`src/rtl/uart_rx.sv`:
```
// 8N1 UART receiver with its own mid-bit timing, re-aligned on each start bit.
// Delivers bytes over valid/ready; framing and overrun errors are one-cycle pulses.
module uart_rx #(
   parameter int CLKS_PER_BIT = 8
) (
   input  logic       clk,
   input  logic       rst,
   input  logic       rx,
   output logic [7:0] data_out,
   output logic       data_valid,
   input  logic       data_ready,
   output logic       frame_err,
   output logic       overrun,
   output logic       busy
);

   localparam int CW = $clog2(CLKS_PER_BIT);
   localparam logic [CW-1:0] HALF = CW'(CLKS_PER_BIT / 2 - 1);
   localparam logic [CW-1:0] FULL = CW'(CLKS_PER_BIT - 1);

   typedef enum logic [1:0] {IDLE, START, DATA, STOP} state_t;

   state_t        state, state_nxt;
   logic          rx_m, rx_s;
   logic [CW-1:0] cnt;
   logic [2:0]    bit_idx;
   logic [7:0]    shift;
   logic          half_hit, full_hit;
   logic          stop_smp, load, drop, bad_stop;

   always_ff @(posedge clk or negedge rst) begin
      if (!rst) begin
         rx_m <= 1'b1;
         rx_s <= 1'b1;
      end else begin
         rx_m <= rx;
         rx_s <= rx_m;
      end
   end

   assign half_hit = (cnt == HALF);
   assign full_hit = (cnt == FULL);

   always_ff @(posedge clk or negedge rst) begin
      if (!rst) state <= IDLE;
      else      state <= state_nxt;
   end

   always_comb begin
      state_nxt = state;
      case (state)
         IDLE:    if (!rx_s) state_nxt = START;
         START:   if (half_hit) state_nxt = rx_s ? IDLE : DATA;
         DATA:    if (full_hit && bit_idx == 3'd7) state_nxt = STOP;
         STOP:    if (full_hit) state_nxt = IDLE;
         default: state_nxt = IDLE;
      endcase
   end

   // Stop-bit sample decides between delivery, overrun drop and framing error.
   always_comb begin
      stop_smp = (state == STOP) && full_hit;
      load     = stop_smp && rx_s && (!data_valid || data_ready);
      drop     = stop_smp && rx_s && data_valid && !data_ready;
      bad_stop = stop_smp && !rx_s;
   end

   always_ff @(posedge clk or negedge rst) begin
      if (!rst) begin
         cnt        <= '0;
         bit_idx    <= '0;
         shift      <= '0;
         data_out   <= '0;
         data_valid <= 1'b0;
         frame_err  <= 1'b0;
         overrun    <= 1'b0;
         busy       <= 1'b0;
      end else begin
         busy      <= (state_nxt != IDLE);
         frame_err <= bad_stop;
         overrun   <= drop;
         if (load) begin
            data_out   <= shift;
            data_valid <= 1'b1;
         end else if (data_ready) begin
            data_valid <= 1'b0;
         end
         case (state)
            IDLE: cnt <= '0;
            START: begin
               cnt     <= half_hit ? '0 : cnt + 1'b1;
               bit_idx <= '0;
            end
            DATA: begin
               if (full_hit) begin
                  cnt     <= '0;
                  shift   <= {rx_s, shift[7:1]};
                  bit_idx <= bit_idx + 1'b1;
               end else begin
                  cnt <= cnt + 1'b1;
               end
            end
            STOP:    cnt <= full_hit ? '0 : cnt + 1'b1;
            default: cnt <= '0;
         endcase
      end
   end

endmodule

```
`config.mk`:
```
export PLATFORM = asap7
export DESIGN_NAME = uart_rx
export DESIGN_NICKNAME = d
export VERILOG_FILES = /design/src/rtl/uart_rx.sv
export SDC_FILE = /design/constraint.sdc
export NUM_CORES = 1
export LEC_CHECK = 0
export BUFFER_PORTS_ARGS = -buffer_cell BUFx2_ASAP7_75t_R
export CORE_UTILIZATION = 65
export CORNER = BC
export CTS_BUF_LIST = BUFx2_ASAP7_75t_R BUFx4_ASAP7_75t_R BUFx8_ASAP7_75t_R
export DETAILED_ROUTE_END_ITERATION = 16
export PLACE_DENSITY_LB_ADDON = 0.12
export SLEW_MARGIN = 20
export SYNTH_ARGS = -nofsm -noshare
export SYNTH_HDL_FRONTEND = slang
export SYNTH_SLANG_ARGS = --single-unit
export TNS_END_PERCENT = 30
```
`constraint.sdc`:
```
# times in ps, capacitances in fF
create_clock -name clk -period 580 [get_ports clk]
set_input_delay 174 -clock clk [delete_from_list [all_inputs] [get_ports clk]]
set_output_delay 174 -clock clk [all_outputs]
set_load 5 [all_outputs]
```
==> reports/qor.yml, run 1 <==
core_area_um2: 29.74
power.ir.vdd_worst_mv: 7.274
criticalPathCategory: "reg -> out"
synth_cell_types: 23
area_growth_pct: 18.04
place.port_buffers: 15
crit_path_capture_type: "output pin"
max_clock_freq_mhz: 3443
clock_tree.buffer_depth: 2
synthesized_area_fraction_occupied_by_xor_and_xnor_cells_pct: 0.7908
run_status: "finished clean"
htreeDepth: 2
routed_wire_length_per_instance_um: 1.326
syn_avg_cell_area_um2: 0.1459
layout.filler_cells: 154
floorplan_die_width_um: 7.585
drt_iter0_markers: 31
m3_length_um: 152
finalCriticalPeriod_ps: 290.5
die_area_um2: 57.53
wire_length_of_the_first_global_routing_pass_um: 510
postSynthCellCount: 139
synth_seq_area_share_pct: 56.07
synth_comb_area_leader: "simple AND/OR/NAND/NOR gates"
post_route_cells_drive_above_1_share_pct: 26.09
setup_tns_ps: 0
path_buf_inv: 2
cts-resized-gates: 0
grt_overflow: 0
clock_skew_ps: 2.458
number_of_i_o_pins: 16
relSlewSlack_pct: 61.31
grt_pass1_vias: 1193
num_rows: 20
cts_setup_buffers: 0
grt.total_usage_pct: 6.879
root_buffer: "BUFx2_ASAP7_75t_R"
crit_path_max_incr_delay_ps: 50
num_antenna_cells: 0
power_per_cell_area_nw_per_um2: 13640
delay_heaviest_family_cp: "flip-flops"
cts.sinks: 30
p_leak_nw: 10.42
die_h_um: 7.585
path_clk_slew_ps: 20
synth-compound-area-share_pct: 15.10
type_of_the_tightest_min_delay_check: "reg -> reg"
cts_made_buffers: 5
final.period_utilization_pct: 50.08
cp_data_arrival_time_ps: 116
vias_per_cell: 5.580
tightestPinTransition_ps: 123.8
fin_util_pct: 80.49
crit_path_launch_type: "register"
timing.max_cap.violations: 0
cell_area_after_synthesis_um2: 20.28
detail_route.first_pass.iterations: 2
maxSlewViolCount: 0
drcViolationCount: 0
number_of_vias_in_the_routed_layout: 1250
worst_skew_pair.late_latency_ps: 36
start_util_pct: 68.19
drt_total_wl_um: 297
final_nets: 187
dpl.hpwl_um: 214.1
timing.critical_path.cells: "INVx1 -> BUFx2"
synth-seq-cells: 30
cp_max_fo: 3
post_synth_fa_ha_maj_area_fraction_pct: 0
wirelength_m2_um: 100
cp.required_ps: 406
rsz_0062_raised_after_global_routing: "false"
grt_start_max_net_pins: 31
m4_length_um: 33
postRouteAntennaNets: 0
final-hold-violation-count: 0
yosysWarningCount: 1
crit_slowest_cell: "DFFASRHQNx1_ASAP7_75t_R"
postCtsHoldBufs: 0
finalSetupViolCount: 0
gp_congestion: 0.4920
tritoncts: "done"
simple_gate_portion_of_the_synthesized_area_pct: 16.97
placed cells by master (no fill, tap or decap), drive strengths merged:
| cell | instances |
|---|---|
| XOR2 | 1 |
| INV | 33 |
| TIEHI | 30 |
| AND2 | 3 |
| AND4 | 1 |
| OR4 | 4 |
| OAI21 | 3 |
| NOR2 | 2 |
| OR3 | 2 |
| BUF | 23 |
| OA21 | 18 |
| AO32 | 1 |
| OA211 | 1 |
| AOI21 | 1 |
| NAND2 | 20 |
| AND5 | 1 |
| OR5 | 3 |
| DFFASRHQN | 30 |
| OR2 | 1 |
| AO21 | 6 |
Yosys cell counts:
cell type                instances  area share [%]
TIEHIx1_ASAP7_75t_R              1            0.22
OR4x1_ASAP7_75t_R                3             1.5
AO21x1_ASAP7_75t_R               6             2.6
INVx1_ASAP7_75t_R               33             7.1
OR2x2_ASAP7_75t_R                1            0.43
OA211x2_ASAP7_75t_R              1            0.58
XOR2x2_ASAP7_75t_R               1            0.79
OAI21x1_ASAP7_75t_R              3             1.7
OR3x1_ASAP7_75t_R                2            0.86
AOI21x1_ASAP7_75t_R              1            0.58
NAND2x1_ASAP7_75t_R             20             8.6
BUFx3_ASAP7_75t_R                2            0.86
OR5x1_ASAP7_75t_R                3             1.7
OA21x2_ASAP7_75t_R              18             9.1
AND4x1_ASAP7_75t_R               1            0.50
AO32x1_ASAP7_75t_R               1            0.58
BUFx6f_ASAP7_75t_R               3             2.2
AND5x1_ASAP7_75t_R               1            0.58
AND2x2_ASAP7_75t_R               3             1.3
NOR2x1_ASAP7_75t_R               2            0.86
OR4x2_ASAP7_75t_R                1            0.58
BUFx2_ASAP7_75t_R                2            0.72
DFFASRHQNx1_ASAP7_75t_R         30              56
report_power, final:
part           internal [mW]  total (mW)  switching (mW)
Combinational         0.0614       0.124          0.0628
Clock                 0.0346      0.0603          0.0256
Sequential             0.111       0.142          0.0315
Total                  0.207       0.327           0.120
worst paths after layout:
check / from / to / slack, ps / cells after the start
setup reg to reg: cnt[0]$_DFF_PN0_ / data_out[5]$_DFFE_PN0P_ / 353 / 4
setup / recovery: data_valid$_DFFE_PN0P_ / data_valid / 290 / 2
min in group asynchronous: rst / busy$_DFF_PN0_ / 152 / 1
max in group asynchronous: rst / rx_m$_DFF_PN1_ / 384 / 1
hold / removal: rx_m$_DFF_PN1_ / rx_s$_DFF_PN1_ / 32 / 1
hold reg to reg: rx_m$_DFF_PN1_ / rx_s$_DFF_PN1_ / 32 / 1
layout make-up:
type | instances | area (um^2) | area share (%)
timing repair buffer | 15 | 1.094 | 4.568
tie | 30 | 1.312 | 5.481
multi-input combinational | 68 | 6.663 | 27.83
inverter | 33 | 1.443 | 6.029
clock buffer | 8 | 0.8894 | 3.715
tap | 40 | 1.166 | 4.872
sequential | 30 | 11.37 | 47.50
stage by stage:
stage	power [mW]	area, um^2	instances	worst slack [ps]	hold slack (ps)
after floorplan	0.2504	21.55	168	306.1	30.83
after global placement	0.2648	23.05	216	275.9	30.99
after detailed placement	0.2679	23.05	216	273.1	31.63
after CTS	0.3279	23.94	224	288.5	31.81
after global routing	0.3370	23.94	224	282.3	33.05
final	0.3265	23.94	224	289.5	31.76
per-layer routing:
metal / track usage, % / up-vias / share of wire, %
M1: - / 490 / -
M2: 14.48 / 679 / 34
M3: 13.46 / 70 / 51
M4: 3.136 / 11 / 11
M5: 3.057 / 0 / 3.7
M6: 0 / 0 / 0
M7: 0 / - / 0
kinds of logic (layout without fill, tap and decap cells):
| family | Yosys count | count (layout) |
|---|---|---|
| compound gates | 30 | 30 |
| other cells | 1 | 30 |
| buf+inv | 40 | 56 |
| flops | 30 | 30 |
| xor+xnor | 1 | 1 |
| simple gates | 37 | 37 |
sequential cells by signal, indices dropped and copies added (netlist names), 2 cells and up:
name,cells
data_out,8
shift,8
bit_idx,3
cnt,3
state,2
(Power assumes the default switching activity.)
==> run 2, diff against run 1 <==
--- a/config.mk
+++ b/config.mk
@@ -6,7 +6,7 @@
 export NUM_CORES = 1
 export LEC_CHECK = 0
 export BUFFER_PORTS_ARGS = -buffer_cell BUFx2_ASAP7_75t_R
-export CORE_UTILIZATION = 65
+export CORE_UTILIZATION = 54
 export CORNER = BC
 export CTS_BUF_LIST = BUFx2_ASAP7_75t_R BUFx4_ASAP7_75t_R BUFx8_ASAP7_75t_R
 export DETAILED_ROUTE_END_ITERATION = 16
==> constraint.sdc (replaced) <==
# times in ps, capacitances in fF
create_clock -name clk -period 240 [get_ports clk]
set_input_delay 72 -clock clk [delete_from_list [all_inputs] [get_ports clk]]
set_output_delay 72 -clock clk [all_outputs]
set_load 5 [all_outputs]
==> run 2 against run 1 <==
Largest power group is now combinational cells. Worst setup slack got worse by 270 ps. Highest routed layer unchanged. Combinational power rose to 2.7 times the previous value. Sequential cell count did not move. Clock skew rose by 0.19 ps. Via count rose by 1.7%. Non-clock buffer count rose by 6. Largest cell class unchanged. Routed wire length rose by 3.7%. Critical path depth rose by 2.
==> reports/qor.yml, run 2 (same netlist as run 1, synthesis figures left out) <==
dpl.hpwl_um: 233.2
grt_overflow: 0
timing.critical_path.cells: "OR5x1 -> OR3x1 -> NAND2x1 -> OA21x2"
wirelength_m2_um: 117
root_buffer: "BUFx2_ASAP7_75t_R"
timing.final.ws_setup_ps: 20.00
layout.filler_cells: 201
cts-resized-gates: 0
layout_cells_excl_fill: 234
relSlewSlack_pct: 69.97
dpl-instance-area_um2: 23.69
r2r-start: "cnt[1]$_DFF_PN0_"
wire_length_of_the_first_global_routing_pass_um: 505
r2r_setup_slack_ps: 20
final.period_utilization_pct: 91.67
num_antenna_cells: 0
final_nets: 193
grt_start_max_net_pins: 21
rsz_0062_raised_after_global_routing: "false"
drcViolationCount: 0
power_switching_share_pct: 36.52
grt_pass1_vias: 1146
run_status: "finished clean"
vias_per_cell: 5.432
start_util_pct: 55.95
setup_tns_ps: 0
detail_route.first_pass.iterations: 3
biggestRegsByFlops: "data_out x8, shift x8"
final_common_cell: "INVx1_ASAP7_75t_R"
finalCriticalPeriod_ps: 220.0
cts.sinks: 30
number_of_vias_in_the_routed_layout: 1271
number_of_i_o_pins: 16
crit_slowest_cell: "DFFASRHQNx1_ASAP7_75t_R"
cp_max_fo: 15
path_clk_slew_ps: 20
die_area_um2: 66.06
max_clock_freq_mhz: 4545
maxSlewViolCount: 0
final-hold-violation-count: 0
m3_length_um: 148
core_area_um2: 36.25
switchingPower_mw: 0.2940
criticalPathCategory: "reg -> reg"
topRoutingLayerUsed: "M5"
p_leak_nw: 10.93
cp_data_arrival_time_ps: 243
final_instance_area_um2: 24.58
crit_path_max_incr_delay_ps: 63
place_ws_ps: 26.40
pwr-share-comb_pct: 41.3
power.share.clock_pct: 18.1
layout_common_cells: "INVx1_ASAP7_75t_R (33), DFFASRHQNx1_ASAP7_75t_R (30), TIEHIx1_ASAP7_75t_R (30), NAND2x1_ASAP7_75t_R (20), BUFx2_ASAP7_75t_R (20)"
gp_congestion: 0.4863
grt.total_usage_pct: 6.161
htreeDepth: 2
worst_skew_pair.late_latency_ps: 36
power_per_cell_area_nw_per_um2: 32750
cp.required_ps: 263
delay_heaviest_family_cp: "simple AND/OR/NAND/NOR gates"
tightestPinTransition_ps: 96.09
place.detailed.instances: 226
drt_iter0_markers: 26
cts_setup_buffers: 0
path_buf_inv: 0
area_growth_pct: 21.21
clock_skew_ps: 2.653
tritoncts: "done"
postRouteAntennaNets: 0
crit_path_launch_type: "register"
die_h_um: 8.128
finalSetupViolCount: 0
m4_length_um: 27
power.ir.vdd_worst_mv: 7.538
drt_total_wl_um: 308
clock_tree.buffer_depth: 2
crit_path_capture_type: "register"
postCtsHoldBufs: 0
place.port_buffers: 15
post_route_cells_drive_above_1_share_pct: 28.42
hold_path.startpoint: "rx_m$_DFF_PN1_"
timing.max_cap.violations: 0
num_rows: 22
routed_wire_length_per_instance_um: 1.316
floorplan_die_width_um: 8.128
intPower_mw: 0.5110
type_of_the_tightest_min_delay_check: "reg -> reg"
cts_made_buffers: 5
worst_setup_path_startpoint: "cnt[1]$_DFF_PN0_"
share_seq_of_total_power_pct: 40.6
## run 2: cell count changes in the layout (fill, tap and decap cells not counted), sizes merged
cell,before,now
BUF,23,29
## run 2: area by class of cell
type,instances,area (um^2),share of cell area (%)
well taps,44,1.283,5.219
repair buffers,21,1.618,6.584
multi-input cells,68,6.663,27.11
tie cells,30,1.312,5.338
inverters,33,1.443,5.872
clock buffers,8,0.8894,3.618
flip-flops and latches,30,11.37,46.26
## run 2: path summary, 6_finish.rpt
kind	cells after the start	end
worst max-delay path	4	data_out[7]$_DFFE_PN0P_
worst min-delay path	1	rx_s$_DFF_PN1_
worst max register to register	4	data_out[7]$_DFFE_PN0P_
worst min register to register	1	rx_s$_DFF_PN1_
max in group asynchronous	2	state[1]$_DFF_PN0_
min in group asynchronous	1	data_out[6]$_DFFE_PN0P_
## run 2: stage by stage
step           power (mW)  utilization, %  hold WS [ps]
3_3_place_gp       0.6560           65.37         31.29
6_report           0.8049           67.82         29.00
4_1_cts            0.8081           67.82         29.63
5_1_grt            0.8300           67.82         29.41
3_5_place_dp       0.6625           65.37         31.74
2_1_floorplan      0.6052               -         30.83
## run 2: power by group through the flow
stage                     logic [mW]  clock network [mW]  registers [mW]
after floorplan                0.287                   0           0.319
after global placement         0.326                   0           0.330
after detailed placement       0.331                   0           0.331
after CTS                      0.333               0.149           0.326
after global routing           0.345               0.154           0.331
final                          0.333               0.146           0.327
## run 2: routing by layer
layer | vias up | GRT usage, %
M7 | - | 0
M6 | 0 | 0
M5 | 0 | 3.670
M4 | 13 | 2.247
M3 | 75 | 11.89
M2 | 681 | 12.69
M1 | 502 | -
==> run 3, diff against run 2 <==
--- a/config.mk
+++ b/config.mk
@@ -5,12 +5,13 @@
 export SDC_FILE = /design/constraint.sdc
 export NUM_CORES = 1
 export LEC_CHECK = 0
-export BUFFER_PORTS_ARGS = -buffer_cell BUFx2_ASAP7_75t_R
-export CORE_UTILIZATION = 54
+export BUFFER_PORTS_ARGS = -buffer_cell BUFx4_ASAP7_75t_R
+export CORE_UTILIZATION = 35
 export CORNER = BC
 export CTS_BUF_LIST = BUFx2_ASAP7_75t_R BUFx4_ASAP7_75t_R BUFx8_ASAP7_75t_R
 export DETAILED_ROUTE_END_ITERATION = 16
 export PLACE_DENSITY_LB_ADDON = 0.12
+export SETUP_SLACK_MARGIN = 10.0
 export SLEW_MARGIN = 20
 export SYNTH_ARGS = -nofsm -noshare
 export SYNTH_HDL_FRONTEND = slang
==> run 3 against run 2 <==
Fmax rose by 3.9%. Utilization fell by 23 points. Count of clock-buffer cells in the layout fell by 2. Combinational power rose by 8.7%. Critical path type unchanged.
==> reports/qor.yml, run 3 (same netlist as run 1, synthesis figures left out) <==
layout_cells_excl_fill: 241
rsz_0062_raised_after_global_routing: "false"
timing.final.ws_setup_ps: 28.21
finalCriticalPeriod_ps: 211.8
cp_data_arrival_time_ps: 235
htreeDepth: 2
final_instance_area_um2: 24.87
tritoncts: "done"
finalSetupViolCount: 0
floorplan_die_width_um: 9.612
clock_skew_ps: 2.765
path_clk_slew_ps: 19
num_antenna_cells: 0
final-hold-violation-count: 0
cts.sinks: 30
tightestPinTransition_ps: 99.41
gp_congestion: 0.4947
p_leak_nw: 11.03
grt_pass1_vias: 1170
cts_made_buffers: 5
die_h_um: 9.612
postCtsHoldBufs: 0
wirelength_m2_um: 114
cts-resized-gates: 0
cp_max_fo: 16
place.detailed.instances: 235
dpl.hpwl_um: 213.4
start_util_pct: 36.80
crit_path_capture_type: "register"
final_nets: 192
maxSlewViolCount: 0
criticalPathCategory: "reg -> reg"
dpl-instance-area_um2: 24.33
final_common_cell: "INVx1_ASAP7_75t_R"
grt_overflow: 0
root_buffer: "BUFx2_ASAP7_75t_R"
drt_total_wl_um: 297
detail_route.first_pass.iterations: 2
power_per_cell_area_nw_per_um2: 31520
layout_common_cells: "INVx1_ASAP7_75t_R (33), DFFASRHQNx1_ASAP7_75t_R (30), TIEHIx1_ASAP7_75t_R (30), NAND2x1_ASAP7_75t_R (20), OA21x2_ASAP7_75t_R (18)"
final.period_utilization_pct: 88.25
grt.total_usage_pct: 4.404
num_rows: 27
power.ir.vdd_worst_mv: 4.289
m4_length_um: 22
drt_iter0_markers: 19
postRouteAntennaNets: 0
number_of_i_o_pins: 16
vias_per_cell: 5.253
post_route_cells_drive_above_1_share_pct: 27.27
biggestRegsByFlops: "data_out x8, shift x8"
type_of_the_tightest_min_delay_check: "reg -> reg"
relSlewSlack_pct: 68.93
routed_wire_length_per_instance_um: 1.232
area_growth_pct: 22.64
worst_skew_pair.late_latency_ps: 35
clock_tree.buffer_depth: 2
cp.required_ps: 263
max_clock_freq_mhz: 4722
wire_length_of_the_first_global_routing_pass_um: 502
timing.max_cap.violations: 0
core_area_um2: 55.11
grt_start_max_net_pins: 31
die_area_um2: 92.39
setup_tns_ps: 0
place_ws_ps: 31.99
drcViolationCount: 0
number_of_vias_in_the_routed_layout: 1266
cts_setup_buffers: 0
m3_length_um: 147
layout.filler_cells: 303
place.port_buffers: 15
run_status: "finished clean"
crit_path_launch_type: "register"
==> run 3: critical path, stage by stage, from the launching register on <==
cell,delay (ps)
DFFASRHQNx1_ASAP7_75t_R,55
OR5x1_ASAP7_75t_R,45
OR3x1_ASAP7_75t_R,59
NAND2x1_ASAP7_75t_R,19
OA21x2_ASAP7_75t_R,18
==> run 3: layer usage <==
layer	vias to the layer above	GRT usage [%]	share of wire (%)
M1	498	-	-
M2	711	9.464	38
M3	44	8.213	49
M4	13	2.190	7.4
M5	0	1.858	4.0
M6	0	0	0
M7	-	0	0
==> run 3: cell type report <==
cell class,count,area (um^2),share of cell area (%)
tap,54,1.575,6.331
clock buffer,6,0.5395,2.169
timing repair buffer,20,1.968,7.913
sequential,30,11.37,45.72
inverter,33,1.443,5.803
multi-input combinational,68,6.663,26.79
tie,30,1.312,5.275
==> run 3: final timing paths <==
kind,from,endpoint,slack [ps],depth (start not counted)
setup / recovery,cnt[2]$_DFF_PN0_,data_out[2]$_DFFE_PN0P_,28,4
hold / removal,rx_m$_DFF_PN1_,rx_s$_DFF_PN1_,31,1
setup reg to reg,cnt[2]$_DFF_PN0_,data_out[2]$_DFFE_PN0P_,28,4
hold reg to reg,rx_m$_DFF_PN1_,rx_s$_DFF_PN1_,31,1
max in group asynchronous,rst,rx_s$_DFF_PN1_,167,1
min in group asynchronous,rst,cnt[0]$_DFF_PN0_,45,1
==> run 3: stage by stage <==
step	hold WS [ps]	power (mW)	util [%]
6_report	31.19	0.7839	45.13
5_1_grt	32.82	0.8143	45.13
4_1_cts	31.35	0.7906	45.13
3_5_place_dp	31.28	0.6849	44.15
3_3_place_gp	30.96	0.6837	44.15
2_1_floorplan	30.83	0.6052	-
==> run 3: where the power goes <==
group | leakage, nW | switching, mW | internal, mW
clock | 0.370 | 0.0588 | 0.0467
sequential | 3.40 | 0.0493 | 0.267
combinational | 7.26 | 0.178 | 0.184
total | 11.0 | 0.286 | 0.498
